This design was run with a modified .lib file in place of the original IHP SG13G2 PDK's. Gate delays, capacitances and power were changed (see the excerpt below), so these are not the results of the original IHP SG13G2. The PDK's .lef, .gds and wire RC files are unchanged.

==> src/rtl/game_pkg.sv <==
// Shared types and widths for the high/low guessing game round controller.
package game_pkg;

    localparam int CNT_W = 4;

    typedef enum logic [2:0] {
        S_IDLE,
        S_ARM,
        S_WAIT,
        S_SCORE,
        S_DONE
    } state_e;

    function automatic logic [CNT_W-1:0] sat_inc(input logic [CNT_W-1:0] v);
        return (v == '1) ? v : v + 1'b1;
    endfunction

endpackage

==> src/rtl/round_timer.sv <==
// WAIT-phase watchdog: counts enabled cycles, flags the last allowed one.
module round_timer #(
    parameter int TIMEOUT = 32
) (
    input  logic clk,
    input  logic rst,
    input  logic clr,
    input  logic en,
    output logic expired
);

    localparam logic [7:0] LAST = 8'(TIMEOUT - 1);

    logic [7:0] cnt_q, cnt_d;

    assign expired = (cnt_q == LAST);

    always_comb begin
        cnt_d = cnt_q;
        if (clr) begin
            cnt_d = '0;
        end else if (en && !expired) begin
            cnt_d = cnt_q + 8'd1;
        end
    end

    always_ff @(posedge clk or posedge rst) begin
        if (rst) begin
            cnt_q <= '0;
        end else begin
            cnt_q <= cnt_d;
        end
    end

endmodule

==> src/rtl/round_ctrl.sv <==
// Round sequencer: arms a guess, waits for an outcome or timeout, scores it,
// and tracks hits/rounds until the game is over.
module round_ctrl
    import game_pkg::*;
#(
    parameter int ROUNDS  = 5,
    parameter int WIN_MIN = 3,
    parameter int TIMEOUT = 32
) (
    input  logic             clk,
    input  logic             rst,
    input  logic             start,
    input  logic             guess,
    input  logic             fsm_h,
    input  logic             fsm_l,
    output logic             busy,
    output logic             result_valid,
    output logic             hit,
    output logic [CNT_W-1:0] score,
    output logic [CNT_W-1:0] round_num,
    output logic             done,
    output logic             win
);

    localparam logic [CNT_W-1:0] ROUNDS_C = CNT_W'(ROUNDS);
    localparam logic [CNT_W-1:0] WIN_C    = CNT_W'(WIN_MIN);

    state_e           state_q, state_d;
    logic             guess_q, guess_d;
    logic             outc_q, outc_d;
    logic             tmo_q, tmo_d;
    logic             hit_q, hit_d;
    logic [CNT_W-1:0] score_q, score_d;
    logic [CNT_W-1:0] round_q, round_d;
    logic             expired;

    round_timer #(.TIMEOUT(TIMEOUT)) u_timer (
        .clk     (clk),
        .rst     (rst),
        .clr     (state_q == S_ARM),
        .en      (state_q == S_WAIT),
        .expired (expired)
    );

    always_comb begin
        state_d = state_q;
        guess_d = guess_q;
        outc_d  = outc_q;
        tmo_d   = tmo_q;
        hit_d   = hit_q;
        score_d = score_q;
        round_d = round_q;
        unique case (state_q)
            S_IDLE, S_DONE: begin
                if (start) begin
                    state_d = S_ARM;
                    score_d = '0;
                    round_d = '0;
                    hit_d   = 1'b0;
                end
            end
            S_ARM: begin
                guess_d = guess;
                state_d = S_WAIT;
            end
            S_WAIT: begin
                if (fsm_h) begin
                    outc_d  = 1'b1;
                    tmo_d   = 1'b0;
                    state_d = S_SCORE;
                end else if (fsm_l) begin
                    outc_d  = 1'b0;
                    tmo_d   = 1'b0;
                    state_d = S_SCORE;
                end else if (expired) begin
                    tmo_d   = 1'b1;
                    state_d = S_SCORE;
                end
            end
            S_SCORE: begin
                state_d = (round_q == ROUNDS_C) ? S_DONE : S_ARM;
            end
            default: state_d = S_IDLE;
        endcase
        // Results are settled on entry so they are valid during SCORE
        if (state_q == S_WAIT && state_d == S_SCORE) begin
            hit_d   = !tmo_d && (outc_d == guess_q);
            score_d = hit_d ? sat_inc(score_q) : score_q;
            round_d = round_q + 1'b1;
        end
    end

    always_ff @(posedge clk or posedge rst) begin
        if (rst) begin
            state_q <= S_IDLE;
            guess_q <= 1'b0;
            outc_q  <= 1'b0;
            tmo_q   <= 1'b0;
            hit_q   <= 1'b0;
            score_q <= '0;
            round_q <= '0;
        end else begin
            state_q <= state_d;
            guess_q <= guess_d;
            outc_q  <= outc_d;
            tmo_q   <= tmo_d;
            hit_q   <= hit_d;
            score_q <= score_d;
            round_q <= round_d;
        end
    end

    assign busy         = (state_q == S_ARM) || (state_q == S_WAIT)
                       || (state_q == S_SCORE);
    assign result_valid = (state_q == S_SCORE);
    assign done         = (state_q == S_DONE);
    assign win          = done && (score_q >= WIN_C);
    assign hit          = hit_q;
    assign score        = score_q;
    assign round_num    = round_q;

endmodule

==> config.mk <==
export PLATFORM = ihp-sg13g2
export DESIGN_NAME = round_ctrl
export DESIGN_NICKNAME = d
export VERILOG_FILES = /design/src/rtl/game_pkg.sv /design/src/rtl/round_timer.sv /design/src/rtl/round_ctrl.sv
export SDC_FILE = /design/constraint.sdc
export NUM_CORES = 1
export LEC_CHECK = 0
export ABC_AREA = 1
export CORE_MARGIN = 20
export CORE_UTILIZATION = 30
export CTS_CLUSTER_SIZE = 4
export DETAILED_ROUTE_END_ITERATION = 10
export DONT_BUFFER_PORTS = 1
export GPL_ROUTABILITY_DRIVEN = 0
export LIB_FILES = /design/modified/sg13g2_stdcell_typ_1p20V_25C.lib
export PLACE_DENSITY = 0.46
export SLEW_MARGIN = 30
export SYNTH_ARGS = -nofsm -noshare
export SYNTH_HDL_FRONTEND = slang
export SYNTH_HIERARCHICAL = 1
export SYNTH_SLANG_ARGS = --single-unit
export TNS_END_PERCENT = 100
==> constraint.sdc <==
create_clock -name clk -period 1.4 [get_ports clk]
set_input_delay 0.07 -clock clk [delete_from_list [all_inputs] [get_ports clk]]
set_output_delay 0.07 -clock clk [all_outputs]
set_load 0.01 [all_outputs]
==> ihp-sg13g2_excerpts/config.mk <==
# Excerpt of ihp-sg13g2/config.mk
# The design's config.mk overrides what is set with ?=.
export DONT_USE_CELLS += \
sg13g2_lgcp_1 \
sg13g2_sighold \
sg13g2_slgcp_1 \
sg13g2_dfrbp_2
export IO_PLACER_V ?= Metal2
export IO_PLACER_H ?= Metal3
export CORE_MARGIN ?= 17.5
export PLACE_DENSITY ?= 0.65
export MIN_ROUTING_LAYER    ?= Metal2
export MAX_ROUTING_LAYER    ?= Metal5
==> ihp-sg13g2_excerpts/tech.lef <==
# Excerpt of ihp-sg13g2/lef/sg13g2_tech.lef
LAYER Metal2
  TYPE ROUTING ;
  DIRECTION VERTICAL ;
  PITCH 0.48 ;
  WIDTH 0.20 ;
END Metal2
LAYER Metal3
  TYPE ROUTING ;
  DIRECTION HORIZONTAL ;
  PITCH 0.42 ;
  WIDTH 0.20 ;
END Metal3
LAYER Metal4
  TYPE ROUTING ;
  DIRECTION VERTICAL ;
  PITCH 0.48 ;
  WIDTH 0.20 ;
END Metal4
LAYER Metal5
  TYPE ROUTING ;
  DIRECTION HORIZONTAL ;
  PITCH 0.42 ;
  WIDTH 0.20 ;
END Metal5
# Excerpt of ihp-sg13g2/lef/sg13g2_stdcell.lef
SITE CoreSite
  CLASS CORE ;
  SIZE 0.48 BY 3.78 ;
END CoreSite
==> ihp-sg13g2_excerpts/setRC.tcl <==
# Excerpt of ihp-sg13g2/setRC.tcl
# kohm/um and pF/um, for estimates until the routed wires are extracted.
set_layer_rc -layer Metal2 -resistance 2.53519E-03 -capacitance 1.69121E-04
set_layer_rc -layer Metal3 -resistance 1.54329E-03 -capacitance 1.82832E-04
set_layer_rc -layer Metal4 -resistance 6.31424E-04 -capacitance 1.66454E-04
set_layer_rc -layer Metal5 -resistance 6.84051E-04 -capacitance 8.57431E-05
set_wire_rc -signal -resistance 2.07259E-03 -capacitance 1.73072E-04
set_wire_rc -clock -resistance 2.48603E-03 -capacitance 1.44812E-04
==> ihp-sg13g2_excerpts/modified/cells.lib <==
/* modified .lib (not the original values) */
/* Excerpt of the modified library that the flow read. Cells: for some kinds of gate, the type with
   the most total area after synthesis (run 1). Some cells of the worst setup path after synthesis
   (run 1) are included. Delay tables are given for some arcs of that path, cut to the rows and
   columns near its slews and loads. Further tables are examples, with their first few index points
   only. Other cells, attributes and tables are omitted. */
/* /design/modified/sg13g2_stdcell_typ_1p20V_25C.lib (modified) */
library (sg13g2_stdcell_typ_1p20V_25C) {
  delay_model : table_lookup;
  capacitive_load_unit (1,pf);
  leakage_power_unit : "1pW";
  time_unit : "1ns";
  voltage_unit : "1V";
  input_threshold_pct_fall : 50;
  input_threshold_pct_rise : 50;
  nom_voltage : 1.2;
  output_threshold_pct_fall : 50;
  output_threshold_pct_rise : 50;
  slew_lower_threshold_pct_fall : 20;
  slew_lower_threshold_pct_rise : 20;
  slew_upper_threshold_pct_fall : 80;
  slew_upper_threshold_pct_rise : 80;
  power_lut_template (POWER_7x7ds1) {
    variable_1 : input_transition_time;
    variable_2 : total_output_net_capacitance;
  }
  lu_table_template (TIMING_DELAY_7x7ds1) {
    variable_1 : input_net_transition;
    variable_2 : total_output_net_capacitance;
  }
  power_lut_template (passive_POWER_7x1ds1) {
    variable_1 : input_transition_time;
  }
  cell (sg13g2_a21oi_1) {
    area : 9.072;
    cell_leakage_power : 140.807;
    pin (Y) {
      direction : "output";
      function : "!((A1*A2)+B1)";
      max_capacitance : 0.3;
      timing () {
        related_pin : "A1";
        timing_sense : negative_unate;
        timing_type : combinational;
        cell_rise (TIMING_DELAY_7x7ds1) {
          index_1 ("0.0186, 0.0966");
          index_2 ("0.001, 0.0234, 0.039");
          values ( \
            "0.0835002, 0.318091, 0.47835", \
            "0.129313, 0.375868, 0.536882" \
          );
        }
      }
    }
    pin (A1) {
      direction : "input";
      capacitance : 0.00331531;
      rise_capacitance : 0.00328451;
      fall_capacitance : 0.00334611;
    }
    pin (A2) {
      direction : "input";
      capacitance : 0.00335444;
      rise_capacitance : 0.0034054;
      fall_capacitance : 0.00330348;
    }
    pin (B1) {
      direction : "input";
      capacitance : 0.00316612;
      rise_capacitance : 0.00324368;
      fall_capacitance : 0.00308857;
    }
  }
  cell (sg13g2_buf_1) {
    area : 7.2576;
    cell_leakage_power : 141.206;
    pin (X) {
      direction : "output";
      function : "A";
      max_capacitance : 0.3;
      timing () {
        related_pin : "A";
        timing_sense : positive_unate;
        timing_type : combinational;
        cell_rise (TIMING_DELAY_7x7ds1) {
          index_1 ("0.0186, 0.0966, 0.174");
          index_2 ("0.001, 0.0234, 0.039");
          values ( \
            "0.0591441, 0.137225, 0.18908", \
            "0.0987394, 0.177581, 0.229521", \
            "0.123508, 0.203227, 0.255068" \
          );
        }
      }
    }
    pin (A) {
      direction : "input";
      capacitance : 0.00224076;
      rise_capacitance : 0.0022698;
      fall_capacitance : 0.00221171;
    }
  }
  cell (sg13g2_dfrbpq_1) {
    area : 48.9888;
    cell_leakage_power : 515.621;
    pin (Q) {
      direction : "output";
      function : "IQ";
      max_capacitance : 0.3;
      timing () {
        related_pin : "CLK";
        timing_sense : non_unate;
        timing_type : rising_edge;
        cell_rise (TIMING_DELAY_7x7ds1) {
          index_1 ("0.0186, 0.0966");
          index_2 ("0.001, 0.0234");
          values ( \
            "0.201642, 0.285807", \
            "0.250109, 0.335016" \
          );
        }
      }
    }
    pin (CLK) {
      direction : "input";
      capacitance : 0.0026035;
      rise_capacitance : 0.00279119;
      fall_capacitance : 0.00238453;
      internal_power () {
        rise_power (passive_POWER_7x1ds1) {
          index_1 ("0.0186, 0.0966");
          values ( \
            "0.0166807, 0.0160974" \
          );
        }
      }
    }
    pin (D) {
      direction : "input";
      capacitance : 0.00133444;
      rise_capacitance : 0.00132496;
      fall_capacitance : 0.00134394;
    }
    pin (RESET_B) {
      direction : "input";
      capacitance : 0.00478146;
      rise_capacitance : 0.00479079;
      fall_capacitance : 0.00477368;
    }
    ff (IQ,IQN) {
      clear : "RESET_B'";
      clocked_on : "CLK";
      next_state : "D";
    }
  }
  cell (sg13g2_inv_1) {
    area : 5.4432;
    cell_leakage_power : 85.0543;
    pin (Y) {
      direction : "output";
      function : "!(A)";
      max_capacitance : 0.3;
      timing () {
        related_pin : "A";
        timing_sense : negative_unate;
        timing_type : combinational;
        cell_rise (TIMING_DELAY_7x7ds1) {
          index_1 ("0.0186, 0.0966");
          index_2 ("0.001, 0.0234");
          values ( \
            "0.0312583, 0.129043", \
            "0.0605468, 0.193616" \
          );
        }
      }
      internal_power () {
        related_pin : "A";
        rise_power (POWER_7x7ds1) {
          index_1 ("0.0186, 0.0966");
          index_2 ("0.001, 0.0234, 0.039");
          values ( \
            "0.00136653, 0.00175728, 0.0017519", \
            "0.00136613, 0.00153977, 0.00160876" \
          );
        }
      }
    }
    pin (A) {
      direction : "input";
      capacitance : 0.00306817;
      rise_capacitance : 0.00312354;
      fall_capacitance : 0.00301281;
    }
  }
  cell (sg13g2_nand2_1) {
    area : 7.2576;
    cell_leakage_power : 70.6837;
    pin (Y) {
      direction : "output";
      function : "!(A*B)";
      max_capacitance : 0.3;
      timing () {
        related_pin : "A";
        timing_sense : negative_unate;
        timing_type : combinational;
        cell_fall (TIMING_DELAY_7x7ds1) {
          index_1 ("0.0186, 0.0966, 0.174");
          index_2 ("0.001, 0.0234");
          values ( \
            "0.0304508, 0.125383", \
            "0.0534605, 0.167255", \
            "0.0664304, 0.20321" \
          );
        }
      }
      internal_power () {
        related_pin : "B";
        rise_power (POWER_7x7ds1) {
          index_1 ("0.0186, 0.0966");
          index_2 ("0.001, 0.0234, 0.039");
          values ( \
            "0.0022826, 0.00245524, 0.00242636", \
            "0.00210409, 0.00229595, 0.00230203" \
          );
        }
      }
    }
    pin (A) {
      direction : "input";
      capacitance : 0.00282821;
      rise_capacitance : 0.00286909;
      fall_capacitance : 0.00278734;
    }
    pin (B) {
      direction : "input";
      capacitance : 0.00291856;
      rise_capacitance : 0.00303411;
      fall_capacitance : 0.002803;
    }
  }
  cell (sg13g2_nor2_1) {
    area : 7.2576;
    cell_leakage_power : 105.313;
    pin (Y) {
      direction : "output";
      function : "!(A+B)";
      max_capacitance : 0.3;
    }
    pin (A) {
      direction : "input";
      capacitance : 0.00352719;
      rise_capacitance : 0.00349413;
      fall_capacitance : 0.00356025;
    }
    pin (B) {
      direction : "input";
      capacitance : 0.00338611;
      rise_capacitance : 0.00347161;
      fall_capacitance : 0.00330059;
    }
  }
  cell (sg13g2_nor3_2) {
    area : 16.3296;
    pin (Y) {
      direction : "output";
      function : "!(A+B+C)";
      max_capacitance : 0.6;
      timing () {
        related_pin : "B";
        timing_sense : negative_unate;
        timing_type : combinational;
        cell_rise (TIMING_DELAY_7x7ds1) {
          index_1 ("0.0186, 0.0966");
          index_2 ("0.001, 0.0468");
          values ( \
            "0.0756961, 0.315192", \
            "0.104415, 0.349231" \
          );
        }
      }
    }
    pin (A) {
      direction : "input";
      capacitance : 0.00668124;
      rise_capacitance : 0.00660494;
      fall_capacitance : 0.00675755;
    }
    pin (B) {
      direction : "input";
      capacitance : 0.00667209;
      rise_capacitance : 0.00667017;
      fall_capacitance : 0.00667399;
    }
    pin (C) {
      direction : "input";
      capacitance : 0.00646335;
      rise_capacitance : 0.00666205;
      fall_capacitance : 0.00626463;
    }
  }
  cell (sg13g2_o21ai_1) {
    area : 9.072;
    cell_leakage_power : 150.702;
    pin (Y) {
      direction : "output";
      function : "!((A1+A2)*B1)";
      max_capacitance : 0.3;
      timing () {
        related_pin : "A1";
        timing_sense : negative_unate;
        timing_type : combinational;
        cell_rise (TIMING_DELAY_7x7ds1) {
          index_1 ("0.0186, 0.0966");
          index_2 ("0.001, 0.0234, 0.039");
          values ( \
            "0.0748625, 0.250462, 0.370702", \
            "0.10679, 0.286756, 0.407313" \
          );
        }
      }
    }
    pin (A1) {
      direction : "input";
      capacitance : 0.00418072;
      rise_capacitance : 0.00429558;
      fall_capacitance : 0.00406586;
    }
    pin (A2) {
      direction : "input";
      capacitance : 0.00414234;
      rise_capacitance : 0.00437415;
      fall_capacitance : 0.00391054;
    }
    pin (B1) {
      direction : "input";
      capacitance : 0.00397994;
      rise_capacitance : 0.00409153;
      fall_capacitance : 0.00386835;
    }
  }
  cell (sg13g2_or2_1) {
    area : 9.072;
    cell_leakage_power : 147.066;
    pin (X) {
      direction : "output";
      function : "(A+B)";
      max_capacitance : 0.3;
      timing () {
        related_pin : "A";
        timing_sense : positive_unate;
        timing_type : combinational;
        cell_rise (TIMING_DELAY_7x7ds1) {
          index_1 ("0.0186, 0.0966, 0.174");
          index_2 ("0.001, 0.0234, 0.039");
          values ( \
            "0.069331, 0.150479, 0.203902", \
            "0.115042, 0.196834, 0.250322", \
            "0.144521, 0.227383, 0.28082" \
          );
        }
      }
    }
    pin (A) {
      direction : "input";
      capacitance : 0.00229594;
      rise_capacitance : 0.00228715;
      fall_capacitance : 0.00230472;
    }
    pin (B) {
      direction : "input";
      capacitance : 0.00213632;
      rise_capacitance : 0.00218453;
      fall_capacitance : 0.0020881;
    }
  }
}
(results with the modified .lib)
### Word-level counts from Yosys, hierarchy flattened

Cells that the tools add are included.

* bits in registers: 23
* bits of input ports: 6
* logic and storage cells: 62

* add/subtract/negate cells: 3
* mux-type cells: 24
* $lt $le $gt $ge: 1
* reductions and logical operators: 15
* equal/unequal tests: 11

Operator list (count)
* $mux W4: 6
* $mux W8: 2
* $mux W3: 5
* $pmux W3 S4: 1
* $mux W1: 10
* $eq A3 B2 Y1 const B: 3
* $add A4 B1 Y4 const B: 2
* $add A8 B1 Y8 const B: 1
* $eq A8 B5 Y1 const B: 1
* $reduce_bool A2 Y1: 3
* $eq A4 B3 Y1 const B: 1
* $eq A4 B4 Y1 const B: 1
* $ge A4 B2 Y1 const B: 1
* $logic_and A1 B1 Y1: 4
* $reduce_and A4 Y1: 1
* $eq A3 B1 Y1 const B: 1
* $eq A3 B3 Y1 const B: 1
* $logic_not A3 Y1: 1
* $logic_not A1 Y1: 2
* $logic_or A1 B1 Y1: 2
* $ne A2 B1 Y1 const B: 1
* $ne A2 B2 Y1 const B: 1
* $reduce_and A2 Y1: 1
* $reduce_or A2 Y1: 1
* $eq A1 B1 Y1: 1

### Depth between registers and ports, before layout

Gate-level depths: netlist (run 1).

* word-level depth: 9
* mapped depth: 14

### Modules after synthesis

The synthesis (run 1) kept the hierarchy.

By module, submodules not included
* round_ctrl: area each 1458.8 um^2, times used 1, cells each 106
* round_timer: area each 821.9 um^2, times used 1, cells each 60

### Worst setup path before layout (run 1)

OpenSTA, ideal clock, no wires.

* path kind: register to register
* from: reg u_timer.cnt_q[0]
* to: reg score_q[3] (netlist: score[3])
* data required time: 1.247 ns
* path slack: 0.071 ns
* period minus slack after synthesis: 1.329 ns
* arrival: 1.176 ns
* path buffers: 0
* cell stages (with the launch flop): 13
* cell sequence: dfrbpq_1 nand2_2 nor3_2 nand2_2 inv_1 nand3_1 nand2_2 nand2_2 inv_2 nand2_2 nand2_2 nand2_1 nand2_1

* word-level cells in the longest chain between the ends: 9
* elaborated cells on any way between the ends: 19
* those cells by class: eq/ne: 4; mux: 9; reduce/logical: 6

RTL lines
* from (decl): line round_timer.sv:14 `logic [7:0] cnt_q, cnt_d;`
* from (signal assigned): line round_timer.sv:31 `cnt_q <= cnt_d;`
* $eq A8 B5 Y1 *: line round_timer.sv:16 `assign expired = (cnt_q == LAST);`
* net expired: line round_ctrl.sv:35 `logic expired;`
* $mux W3 or $mux W1 (tied branches): line round_ctrl.sv:75 `end else if (expired) begin`
* $mux W3 or $mux W1 (tied branches): line round_ctrl.sv:71 `end else if (fsm_l) begin`
* $mux W3 or $mux W1 (tied branches): line round_ctrl.sv:67 `if (fsm_h) begin`
* $pmux W3 S4 or $mux W1 (tied branches): line round_ctrl.sv:53 `unique case (state_q)`
* $eq A3 B2 Y1 or $logic_not A1 Y1 (tied branches): line round_ctrl.sv:86, round_ctrl.sv:87
* $logic_and A1 B1 Y1 (on tied branches): line round_ctrl.sv:86, round_ctrl.sv:87
* $ne A2 B2 Y1 (no line), or another cell as far along
* $reduce_and A4 Y1 (no line)
* to (signal assigned): line round_ctrl.sv:108 `score_q <= score_d;`
* to (decl): line round_ctrl.sv:33 `logic [CNT_W-1:0] score_q, score_d;`

The timed path passes the listed nets; every way through them passes the cells marked *.
A chain may end at the register's enable or synchronous reset.

### Final worst setup path (run 1)

* from: reg u_timer.cnt_q[0]
* to: reg round_q[3] (netlist: round_num[3])

* word-level cells in the longest chain between the ends: 9
* elaborated cells on any way between the ends: 11
* those cells by class: eq/ne: 2; mux: 5; reduce/logical: 4

RTL lines
* $eq A8 B5 Y1 *: line round_timer.sv:16
* net expired: line round_ctrl.sv:35
* $mux W3 *: line round_ctrl.sv:75
* $mux W3 *: line round_ctrl.sv:71
* $mux W3 *: line round_ctrl.sv:67
* $pmux W3 S4 *: line round_ctrl.sv:53
* $eq A3 B2 Y1 *: line round_ctrl.sv:86 `if (state_q == S_WAIT && state_d == S_SCORE) begin`
* $logic_and A1 B1 Y1 *: line round_ctrl.sv:86
* $reduce_bool A2 Y1 (no line)
* $reduce_and A2 Y1 (no line)
* to (signal assigned): line round_ctrl.sv:109 `round_q <= round_d;`
* to (decl): line round_ctrl.sv:34 `logic [CNT_W-1:0] round_q, round_d;`

Marks and branches as above.

### Use of the excerpt's cells after synthesis (run 1)

Instances and area
* dfrbpq_1: count 23, total area 1126.7 um^2
* nand2_1: count 44, total area 319.3 um^2
* inv_1: count 27, total area 147.0 um^2
* o21ai_1: count 13, total area 117.9 um^2
* nor2_1: count 8, total area 58.1 um^2
* a21oi_1: count 2, total area 18.1 um^2
* nor3_2: count 1, total area 16.3 um^2
* or2_1: count 1, total area 9.1 um^2
* buf_1: count 1, total area 7.3 um^2
* other types (12): count 46, total area 460.9 um^2
* total: count 166, total area 2280.7 um^2

### Slew, load and delay along the worst setup path after synthesis (run 1)

OpenSTA, ideal clock, no wires.

* path kind: register to register
* clock arrival at the launching flip-flop: 0.0000 ns

Arcs
* dfrbpq_1: timing arc CLK -> Q, edge in and out rise -> rise, input slew 0.0000 ns, fanout 4, output load 0.0151 pF, arc delay 0.2430 ns, arrival at the output 0.2430 ns
* nand2_2: timing arc A -> Y, edge in and out rise -> fall, input slew 0.0920 ns, fanout 4, output load 0.0158 pF, arc delay 0.0871 ns, arrival at the output 0.3300 ns
* nor3_2: timing arc B -> Y, edge in and out fall -> rise, input slew 0.0702 ns, fanout 4, output load 0.0141 pF, arc delay 0.1643 ns, arrival at the output 0.4944 ns
* nand2_2: timing arc A -> Y, edge in and out rise -> fall, input slew 0.1497 ns, fanout 2, output load 0.0084 pF, arc delay 0.0798 ns, arrival at the output 0.5742 ns
* inv_1: timing arc A -> Y, edge in and out fall -> rise, input slew 0.0596 ns, fanout 1, output load 0.0030 pF, arc delay 0.0572 ns, arrival at the output 0.6314 ns
* nand3_1: timing arc C -> Y, edge in and out rise -> fall, input slew 0.0443 ns, fanout 2, output load 0.0082 pF, arc delay 0.1109 ns, arrival at the output 0.7423 ns
* nand2_2: timing arc B -> Y, edge in and out fall -> rise, input slew 0.1020 ns, fanout 10, output load 0.0324 pF, arc delay 0.1099 ns, arrival at the output 0.8522 ns
* nand2_2: timing arc A -> Y, edge in and out rise -> fall, input slew 0.0911 ns, fanout 2, output load 0.0090 pF, arc delay 0.0689 ns, arrival at the output 0.9211 ns
* inv_2: timing arc A -> Y, edge in and out fall -> rise, input slew 0.0521 ns, fanout 1, output load 0.0058 pF, arc delay 0.0500 ns, arrival at the output 0.9710 ns
* nand2_2: timing arc B -> Y, edge in and out rise -> fall, input slew 0.0392 ns, fanout 5, output load 0.0165 pF, arc delay 0.0755 ns, arrival at the output 1.0466 ns
* nand2_2: timing arc A -> Y, edge in and out fall -> rise, input slew 0.0685 ns, fanout 4, output load 0.0115 pF, arc delay 0.0515 ns, arrival at the output 1.0981 ns
* nand2_1: timing arc A -> Y, edge in and out rise -> fall, input slew 0.0518 ns, fanout 1, output load 0.0028 pF, arc delay 0.0485 ns, arrival at the output 1.1465 ns
* nand2_1: timing arc A -> Y, edge in and out fall -> rise, input slew 0.0384 ns, fanout 1, output load 0.0013 pF, arc delay 0.0294 ns, arrival at the output 1.1759 ns

* arrival: 1.1759 ns
* data required time: 1.2472 ns
* path slack: 0.0714 ns

(results with the modified .lib)
==> out/metrics.csv, run 1 <==
stage;metric;value;unit
status;outcome;completed;
critical_path;CP arrival;1.41;ns
critical_path;Slowest cell on crit path;dfrbpq_2;
sta;RSZ-0062 raised after global routing;yes;
logic_synthesis;syn_nets;172;
sta;FMAX;742;MHz
floorplan;height of the die;127;µm
global_route;Overflow after GRT;0;
clocking;Worst-path clk slew;0.06;ns
global_route;initial antenna violation count;0;
critical_path;crit-path max FO;5;
logic_synthesis;yosys warns;4;
sta;TNS Setup;0;ns
route;Metal3 wire length;1820;µm
critical_path;Setup crit start kind;flop;
layout;# fillers;481;
logic_synthesis;top cell type's share of synthesized area;49.4;%
route;drt drc;0;
clocking;CTS Sinks;23;
critical_path;CP peak stage delay;0.26;ns
run;max-cap viol count;0;
critical_path;Setup CP Type;reg -> reg;
sta;final setup vio count;0;
route;vias per cell;5.67;
floorplan;Rows;22;
layout;share of layout cells above drive strength 1;21.9;%
clocking;Max Root-Sink Buffers;2;
critical_path;Crit path top cell by count;nand2_2;
sta;Worst-Margin Slew;0.342;ns
critical_path;Crit path max-delay family;simple AND/OR/NAND/NOR gates;
global_route;GRT Util Overall;3.77;%
sta;max-fanout violation count;0;
clocking;latest clock arrival within the worst-skew pair;0.23;ns
layout;Layout Utilization;36.3;%
layout;multi-input logic area;998;µm²
layout;Layout area overhead;15.1;%
layout;fin cells;196;
route;ANT nets after route;0;
logic_synthesis;Synth Register Bits;23;
place;placed wire-length estimate;3190;µm
sta;final worst slack;0.0519;ns
sta;Pins Over Slew Limit;0;
power;peak supply drop;5.59;mV
power;Lkg Pwr;542;nW
clocking;Inserted Clock Buffers;5;
logic_synthesis;Yosys top cell by area;dfrbpq_1;
critical_path;Worst EP required;1.46;ns
floorplan;Initial Util;31.6;%
critical_path;Crit. End Element;flop;
global_route;first-pass GRT wire length;6680;µm
floorplan;die width;127;µm
floorplan;total core area;0.00722;mm²
layout;nets;203;
route;WL Metal2;2200;µm
power;pwr dens;1090;mW/mm²
route;total number of vias;1111;
clocking;CTS root buffer;buf_4;
route;drt pass-1 iters;4;
place;pre-CTS setup slack;-0.0201;ns
place;IO Port Bufs;0;
logic_synthesis;syn avg cell area;13.7;µm²
sta;slew margin rel.;86.3;%
hold_path;Min-Delay Path Class;in -> reg;
sta;Hold Vio Cnt, Final;0;
floorplan;I/O Pins;19;
route;Metal4 WL;118;µm
clocking;CTS tree;done;
logic_synthesis;Synth area leaders;dfrbpq_1 (49%), nand2_1 (14%), inv_1 (6.4%), o21ai_1 (5.2%), nand3_1 (4.8%);
route;initial drt markers;75;
global_route;largest net degree at the start of global routing;9;
sta;fin crit share;96.3;%
logic_synthesis;Post-Syn Area;0.00228;mm²
sta;clock skew;0.00580;ns
global_route;vias in the first global route;1145;
logic_synthesis;Seq/Total Area, Yosys;49.4;%
floorplan;die area;0.0162;mm²
sta;Hold WS;0.0370;ns
floorplan;Tap Count;0;
logic_synthesis;Post-Synthesis Cells;166;
critical_path;crit path cell chain;nand2_2 > nor3_2 > nand2_2 > inv_2 > nand3_1 > nand2_2 > buf_8 > nand3_1 > o21ai_1;
place;Placed Instances;181;
layout;ant diodes;0;
sta;final period demand of the worst path;1.35;ns
layout;Register Area;0.00114;mm²
route;DR WL/cell;21.1;µm
critical_path;CP bufs+invs;2;
logic_synthesis;unique cell type count in the Yosys netlist;21;
route;DRT Wirelength;4130;µm
clocking;H-tree levels;2;
[placed cells by master, fill, tap and decap left out]
cell,Yosys,routed
nand2_1,44,37
inv_1,27,24
buf_1,1,20
dfrbpq_1,23,17
nand2_2,9,16
o21ai_1,13,13
nand3_1,12,12
nor2_1,8,8
dfrbpq_2,0,6
inv_2,2,5
buf_4,0,5
nand2b_1,4,4
nand3b_1,4,4
nor2b_1,5,4
nor3_1,3,3
buf_2,0,3
inv_4,2,2
nor2b_2,1,2
dlygate4sd3_1,0,2
nand4_1,2,2
nor2_2,1,1
a21o_1,1,1
or2_1,1,1
a21oi_2,0,1
a21oi_1,2,1
buf_8,0,1
nor3_2,1,1
[cells in the mapped netlist (all sizes together)]
cell	n
inv	31
nand2b	4
buf	1
or2	1
a21o	1
a21oi	2
nand4	2
o21ai	13
nand2	53
nor2b	6
dfrbpq	23
nor2	9
nand3	12
nor3	4
nand3b	4
[kinds of logic (layout without fill, tap and decap cells)]
group,count (synthesis),count (layout),synth area share [%]
AOI/OAI and AO/OA,16,16,6.52
buffers and inverters,32,62,8.35
DFF,23,23,49.4
and+or+nand+nor,95,95,35.7
[registers in the layout, indices dropped and copies added (netlist names)]
name,count
u_timer/cnt_q,8
round_num,4
score,4
state_q,3
guess_q,1
hit,1
outc_q,1
tmo_q,1
[power breakdown]
group / total (mW) / switching, mW / internal, mW
logic: 0.729 / 0.421 / 0.308
registers: 1.80 / 0.0957 / 1.70
clock network: 0.324 / 0.142 / 0.181
total: 2.85 / 0.659 / 2.19
[timing repair]
item,in CTS,in global routing
hold buffers,2,0
setup buffers,5,2
cloned,0,0
endpoints found under the setup margin,5,12
pin swaps,3,8
gates resized for setup,6,13
hold endpoints to repair,2,0
[layout make-up]
type | instances | share of cell area [%]
clock buffers | 6 | 3.11
inverters | 31 | 7.19
multi-input cells | 111 | 38.0
flip-flops and latches | 23 | 43.3
repair buffers | 25 | 8.36
[final timing paths]
check / from / to / slack (ns) / cells past startpoint
setup / recovery: u_timer/cnt_q[0] / round_num[3] / 0.05 / 9
hold / removal: start / state_q[2] / 0.04 / 2
setup reg to reg: u_timer/cnt_q[0] / round_num[3] / 0.05 / 9
hold reg to reg: outc_q / outc_q / 0.39 / 2
max in group asynchronous: rst / round_num[3] / 0.73 / 2
min in group asynchronous: rst / state_q[2] / 0.31 / 1
[metal layers]
layer   part of all wire (%)  GRT usage, %  vias to the layer above
Metal1                     -             -                      595
Metal2                    53          9.08                      487
Metal3                    44          6.33                       29
Metal4                   2.9             0                        0
Metal5                     0             0                        -
[through the flow]
| step | instance area, µm² | power (mW) |
|---|---|---|
| final | 2630 | 2.85 |
| after global routing | 2630 | 2.99 |
| after global placement | 2390 | 2.45 |
| after detailed placement | 2390 | 2.47 |
| after CTS | 2570 | 2.84 |
| after floorplan | 2280 | 2.26 |
(Power assumes the default switching activity.)
==> run 2: changes to the inputs <==
--- a/config.mk
+++ b/config.mk
@@ -12,6 +12,7 @@
 export DETAILED_ROUTE_END_ITERATION = 10
 export DONT_BUFFER_PORTS = 1
 export GPL_ROUTABILITY_DRIVEN = 0
+export GPL_TIMING_DRIVEN = 0
 export LIB_FILES = /design/modified/sg13g2_stdcell_typ_1p20V_25C.lib
 export PLACE_DENSITY = 0.46
 export SLEW_MARGIN = 30
(results with the modified .lib)
==> out/metrics.csv, run 2 (synthesis gave the netlist of run 1 again) <==
stage;metric;value;unit;change
layout;fin cells;205;;was 196
critical_path;Setup CP Type;reg -> reg;;unchanged
power;pwr dens;1070;mW/mm²;was 1090 mW/mm²
critical_path;RR Endpoint;score[1];;was round_num[3]
route;vias per cell;5.39;;was 5.67
hold_path;Min-Delay Path Class;in -> reg;;unchanged
global_route;initial antenna violation count;0;;unchanged
layout;Layout area overhead;19.1;%;was 15.1%
critical_path;Slowest cell on crit path;dfrbpq_2;;unchanged
hold_path;HP Start;start;;unchanged
global_route;GRT Util Overall;3.85;%;was 3.77%
clocking;CTS tree;done;;unchanged
status;outcome;complete, but fails checks;;was completed
clocking;CTS root buffer;buf_4;;unchanged
layout;final instance area;0.00272;mm²;was 0.00263 mm²
place;IO Port Bufs;0;;unchanged
clocking;Worst-path clk slew;0.06;ns;about the same
critical_path;Crit path max-delay family;simple AND/OR/NAND/NOR gates;;unchanged
power;peak supply drop;7.33;mV;was 5.59 mV
clocking;H-tree levels;2;;unchanged
sta;clock skew;0.00630;ns;was 0.00580 ns
layout;Layout Utilization;37.6;%;was 36.3%
critical_path;r2r setup slk;-0.01;ns;was 0.05 ns
clocking;Max Root-Sink Buffers;2;;unchanged
route;DRT Wirelength;4380;µm;was 4130 µm
sta;slew margin rel.;86.4;%;was 86.3%
route;drt drc;0;;unchanged
critical_path;Crit. Startpoint;u_timer/cnt_q[1];;was u_timer/cnt_q[0]
layout;most frequent cells in the layout;nand2_1 (40), buf_1 (27), inv_1 (22);;was nand2_1 (37), inv_1 (24), buf_1 (20)
global_route;vias in the first global route;1075;;was 1145
sta;TNS Setup;-0.0126;ns;was 0 ns
floorplan;die width;127;µm;unchanged
clocking;CTS Sinks;23;;unchanged
route;Metal3 wire length;1790;µm;was 1820 µm
layout;ant diodes;0;;unchanged
power;internal power;2.24;mW;was 2.19 mW
place;Placed Instances;170;;was 181
layout;nets;212;;was 203
route;ANT nets after route;0;;unchanged
place;Placed Area;0.00231;mm²;was 0.00239 mm²
route;total number of vias;1105;;was 1111
layout;max reg flops;8;;unchanged
power;Logic pwr share;26.8;%;was 25.6%
place;placed wire-length estimate;3010;µm;was 3190 µm
run;max-cap viol count;0;;unchanged
route;drt pass-1 iters;4;;unchanged
floorplan;I/O Pins;19;;unchanged
critical_path;reg-to-reg startpoint;u_timer/cnt_q[1];;was u_timer/cnt_q[0]
sta;fin crit share;101;%;was 96.3%
sta;FMAX;708;MHz;was 742 MHz
route;initial drt markers;19;;was 75
floorplan;height of the die;127;µm;unchanged
route;DR WL/cell;21.4;µm;was 21.1 µm
sta;Hold Vio Cnt, Final;0;;unchanged
critical_path;R2R cell count;13;;was 9
clocking;Inserted Clock Buffers;5;;unchanged
critical_path;CP arrival;1.49;ns;was 1.41 ns
sta;max-fanout violation count;0;;unchanged
power;Sw Share;23.1;%;about the same
layout;largest register by flop count;u_timer/cnt_q;;unchanged
critical_path;CP peak stage delay;0.25;ns;was 0.26 ns
sta;Worst-Margin Slew;0.341;ns;was 0.342 ns
global_route;first-pass GRT wire length;6720;µm;was 6680 µm
critical_path;Crit path top cell by count;nand2_2;;unchanged
status;violated checks;negative setup slack;;
sta;Pins Over Slew Limit;0;;unchanged
hold_path;Worst Hold Depth;2;;unchanged
sta;final worst slack;-0.0119;ns;was 0.0519 ns
power;P_sw;0.674;mW;was 0.659 mW
route;WL Metal2;2530;µm;was 2200 µm
power;clock share of power;11.2;%;was 11.4%
critical_path;Worst EP required;1.48;ns;was 1.46 ns
floorplan;die area;0.0162;mm²;unchanged
floorplan;total core area;0.00722;mm²;unchanged
critical_path;crit path cell chain;nand2_2 > nor3_2 > nand2_2 > inv_2 > nand3_1 > nand2_2 > buf_8 > nand2_2 > inv_2 > nand2_2 > nand2_2 > nand2_1 > nand2_1;;was nand2_2 > nor3_2 > nand2_2 > inv_2 > nand3_1 > nand2_2 > buf_8 > nand3_1 > o21ai_1
clocking;latest clock arrival within the worst-skew pair;0.23;ns;about the same
global_route;Overflow after GRT;0;;unchanged
power;Lkg Pwr;530;nW;was 542 nW
critical_path;CP bufs+invs;3;;was 2
critical_path;Setup crit start kind;flop;;unchanged
layout;commonest non-fill, non-tap cell in the layout;nand2_1;;unchanged
floorplan;Tap Count;0;;unchanged
route;Metal4 WL;57;µm;was 118 µm
sta;RSZ-0062 raised after global routing;yes;;unchanged
power;Flop pwr share;62.0;%;was 63.1%
floorplan;Initial Util;31.6;%;unchanged
critical_path;Crit. End Element;flop;;unchanged
layout;share of layout cells above drive strength 1;23.4;%;was 21.9%
route;Top Layer Used;Metal4;;unchanged
critical_path;crit-path max FO;6;;was 5
sta;final period demand of the worst path;1.41;ns;was 1.35 ns
global_route;largest net degree at the start of global routing;9;;unchanged
sta;final setup vio count;3;;was 0
hold_path;WHS Endpoint;state_q[2];;unchanged
place;pre-CTS setup slack;-0.338;ns;was -0.0201 ns
floorplan;Rows;22;;unchanged
-- run 2: cell count changes in the layout (fill, tap and decap cells not counted) --
| cell | change |
|---|---|
| nor3_2 | +2 |
| nand2_1 | +3 |
| nor3_1 | -2 |
| inv_2 | +2 |
| dfrbpq_1 | -3 |
| buf_2 | +1 |
| dfrbpq_2 | +3 |
| a21oi_2 | -1 |
| a21oi_1 | +1 |
| nand2_2 | -3 |
| buf_1 | +7 |
| inv_1 | -2 |
| buf_8 | +1 |
-- run 2: area by class of cell --
cell class	instances	area, µm²
Buffer	1	7.26
Clock buffer	6	81.6
Fill cell	487	4510
Inverter	31	192
Sequential cell	23	1140
Multi-Input combinational cell	111	996
Timing Repair Buffer	33	296
-- run 2: through the flow --
step / power [mW] / hold slack (ns)
floorplan: 2.26 / 0.189
finish: 2.92 / 0.0273
CTS: 2.85 / 0.0164
detailed placement: 2.41 / 0.197
global placement: 2.38 / 0.195
global route: 3.05 / 0.0278
-- run 2: worst max-delay path by stage --
stage / to / slack (ns) / cells after the start
after floorplan: score[3] / 0.07 / 12
final: score[1] / -0.01 / 13
after global routing: score[0] / -0.14 / 13
after CTS: score[1] / -0.01 / 13
after detailed placement: score[3] / -0.34 / 13
after global placement: u_timer/cnt_q[3] / -0.19 / 7
-- run 2: metal layers --
metal   track usage, %  vias up
Metal3            5.93       10
Metal1               -      614
Metal4               0        0
Metal5               0        -
Metal2            9.96      481
-- run 2: timing repair --
item                                    4_1_cts  5_1_grt
hold endpoints to repair                      2        0
endpoints found under the setup margin       18       18
setup buffers                                25       11
hold buffers                                  2        0
pin swaps                                     5        6
gates resized for setup                      15       14
-- run 2: power groups by stage --
stage	Clock, mW	Combinational [mW]	Sequential [mW]
2_1_floorplan	0	0.475	1.79
3_3_place_gp	0	0.569	1.81
3_5_place_dp	0	0.592	1.82
4_1_cts	0.344	0.707	1.80
5_1_grt	0.362	0.859	1.83
6_report	0.327	0.780	1.81
==> run 3: changes to the inputs <==
--- a/config.mk
+++ b/config.mk
@@ -14,6 +14,7 @@
 export GPL_ROUTABILITY_DRIVEN = 0
 export GPL_TIMING_DRIVEN = 0
 export LIB_FILES = /design/modified/sg13g2_stdcell_typ_1p20V_25C.lib
+export MAX_ROUTING_LAYER = Metal4
 export PLACE_DENSITY = 0.46
 export SLEW_MARGIN = 30
 export SYNTH_ARGS = -nofsm -noshare
(results with the modified .lib)
==> out/metrics.csv, run 3 (synthesis gave the netlist of run 1 again) <==
stage;metric;value;unit;change
critical_path;CP Capture Point;score[1];;unchanged
sta;clock skew;0.00633;ns;was 0.00630 ns
layout;Layout Utilization;37.1;%;was 37.6%
sta;Hold WS;0.0270;ns;was 0.0273 ns
clocking;Max Root-Sink Buffers;2;;unchanged
sta;Pins Over Slew Limit;0;;unchanged
sta;slew margin rel.;86.4;%;about the same
critical_path;CP peak stage delay;0.25;ns;about the same
route;DR WL/cell;21.1;µm;was 21.4 µm
global_route;initial antenna violation count;0;;unchanged
floorplan;die width;127;µm;unchanged
place;Placed Area;0.00231;mm²;unchanged
floorplan;die area;0.0162;mm²;unchanged
hold_path;Min-Delay Path Class;in -> reg;;unchanged
hold_path;Worst Hold Depth;2;;unchanged
sta;final period demand of the worst path;1.40;ns;was 1.41 ns
critical_path;crit path cell chain;nand2_2 > nor3_2 > nand2_2 > inv_2 > nand3_1 > buf_1 > nand2b_1 > nand2_2 > nand2_2 > nor2b_2 > nand2_2 > nand2_2 > nand2_1 > nand2_1;;was nand2_2 > nor3_2 > nand2_2 > inv_2 > nand3_1 > nand2_2 > buf_8 > nand2_2 > inv_2 > nand2_2 > nand2_2 > nand2_1 > nand2_1
layout;ant diodes;0;;unchanged
clocking;CTS Sinks;23;;unchanged
critical_path;reg-to-reg startpoint;u_timer/cnt_q[1];;unchanged
layout;largest register by flop count;u_timer/cnt_q;;unchanged
route;drt drc;0;;unchanged
sta;FMAX;713;MHz;was 708 MHz
floorplan;Initial Util;31.6;%;unchanged
layout;Layout area overhead;17.5;%;was 19.1%
critical_path;Crit path top cell by count;nand2_2;;unchanged
power;Flop pwr share;62.9;%;was 62.0%
global_route;largest net degree at the start of global routing;9;;unchanged
floorplan;total core area;0.00722;mm²;unchanged
layout;share of layout cells above drive strength 1;23.8;%;was 23.4%
critical_path;Worst EP required;1.49;ns;was 1.48 ns
hold_path;HP Start;start;;unchanged
route;initial drt markers;24;;was 19
layout;fin cells;202;;was 205
floorplan;height of the die;127;µm;unchanged
clocking;Worst-path clk slew;0.06;ns;about the same
critical_path;Setup crit start kind;flop;;unchanged
sta;final setup vio count;1;;was 3
critical_path;CP arrival;1.49;ns;about the same
sta;max-fanout violation count;0;;unchanged
layout;most frequent cells in the layout;nand2_1 (40), buf_1 (24), inv_1 (22);;was nand2_1 (40), buf_1 (27), inv_1 (22)
status;violated checks;negative setup slack;;unchanged
global_route;GRT Util Overall;5.35;%;was 3.85%
place;IO Port Bufs;0;;unchanged
layout;commonest non-fill, non-tap cell in the layout;nand2_1;;unchanged
critical_path;Slowest cell on crit path;dfrbpq_2;;unchanged
floorplan;Tap Count;0;;unchanged
sta;Hold Vio Cnt, Final;0;;unchanged
clocking;latest clock arrival within the worst-skew pair;0.23;ns;about the same
power;internal power;2.21;mW;was 2.24 mW
power;Logic pwr share;25.7;%;was 26.8%
power;Lkg Pwr;532;nW;was 530 nW
route;ANT nets after route;0;;unchanged
sta;RSZ-0062 raised after global routing;yes;;unchanged
critical_path;Setup CP Type;reg -> reg;;unchanged
sta;fin crit share;100;%;was 101%
clocking;Inserted Clock Buffers;5;;unchanged
global_route;vias in the first global route;1081;;was 1075
power;clock share of power;11.3;%;was 11.2%
critical_path;R2R cell count;14;;was 13
clocking;CTS tree;done;;unchanged
power;Sw Share;23.0;%;was 23.1%
clocking;CTS root buffer;buf_4;;unchanged
clocking;H-tree levels;2;;unchanged
power;P_sw;0.662;mW;was 0.674 mW
critical_path;Crit. Startpoint;u_timer/cnt_q[1];;unchanged
global_route;Overflow after GRT;0;;unchanged
route;drt pass-1 iters;4;;unchanged
critical_path;crit-path max FO;5;;was 6
global_route;first-pass GRT wire length;6720;µm;unchanged
critical_path;r2r setup slk;-0.003;ns;was -0.01 ns
layout;nets;209;;was 212
layout;max reg flops;8;;unchanged
place;placed wire-length estimate;3010;µm;unchanged
floorplan;I/O Pins;19;;unchanged
run;max-cap viol count;0;;unchanged
route;total number of vias;1085;;was 1105
status;outcome;complete, but fails checks;;unchanged
sta;final worst slack;-0.00279;ns;was -0.0119 ns
sta;Worst-Margin Slew;0.341;ns;about the same
power;pwr dens;1070;mW/mm²;about the same
route;vias per cell;5.37;;was 5.39
route;DRT Wirelength;4270;µm;was 4380 µm
floorplan;Rows;22;;unchanged
place;Placed Instances;170;;unchanged
critical_path;Crit. End Element;flop;;unchanged
critical_path;RR Endpoint;score[1];;unchanged
power;peak supply drop;7.30;mV;was 7.33 mV
layout;final instance area;0.00268;mm²;was 0.00272 mm²
[run 3: metrics by stage]
step / setup slack, ns / TNS [ns] / total power [mW]
finish: -0.00279 / -0.00279 / 2.87
global route: -0.131 / -0.781 / 3.01
CTS: -0.0136 / -0.0386 / 2.85
detailed placement: -0.338 / -2.97 / 2.41
global placement: -0.193 / -1.59 / 2.38
floorplan: 0.0714 / 0 / 2.26
[run 3: critical path, delay by kind of cell, from the launching register on]
kind                   cells  cell delay, ns
buffers and inverters      2            0.16
flip-flops                 1            0.25
AND/OR/NAND/NOR           12            0.85
[run 3: final cells by class]
class,instances,area (µm²)
flip-flops and latches,23,1140
multi-input cells,111,996
repair buffers,30,259
plain buffers,1,7.26
fillers,489,4550
inverters,31,192
clock buffers,6,81.6
[run 3: layer usage]
layer / GRT usage (%) / wire (µm) / part of all wire (%)
Metal2: 10.0 / 2480 / 58
Metal3: 5.86 / 1740 / 41
Metal4: 0 / 49 / 1.1
Metal5: - / 0 / 0
[run 3: worst min path at each step]
stage / to / slack (ns)
floorplan: guess_q / 0.19
global placement: guess_q / 0.20
detailed placement: guess_q / 0.20
CTS: state_q[2] / 0.02
global route: state_q[2] / 0.03
finish: state_q[2] / 0.03
[run 3: repair_timing]
action                                 4_1_cts  5_1_grt
hold buffers                                 2        0
setup buffers                               25        8
resized for setup                           15       12
endpoints found under the hold margin        2        0
pin swaps                                    5        6
setup endpoints to repair                   18       18
cloned                                       0        0
[run 3: power groups by stage]
stage	combinational (mW)	clock (mW)	sequential (mW)
2_1_floorplan	0.475	0	1.79
3_3_place_gp	0.569	0	1.81
3_5_place_dp	0.592	0	1.82
4_1_cts	0.707	0.344	1.80
5_1_grt	0.818	0.362	1.83
6_report	0.740	0.325	1.81
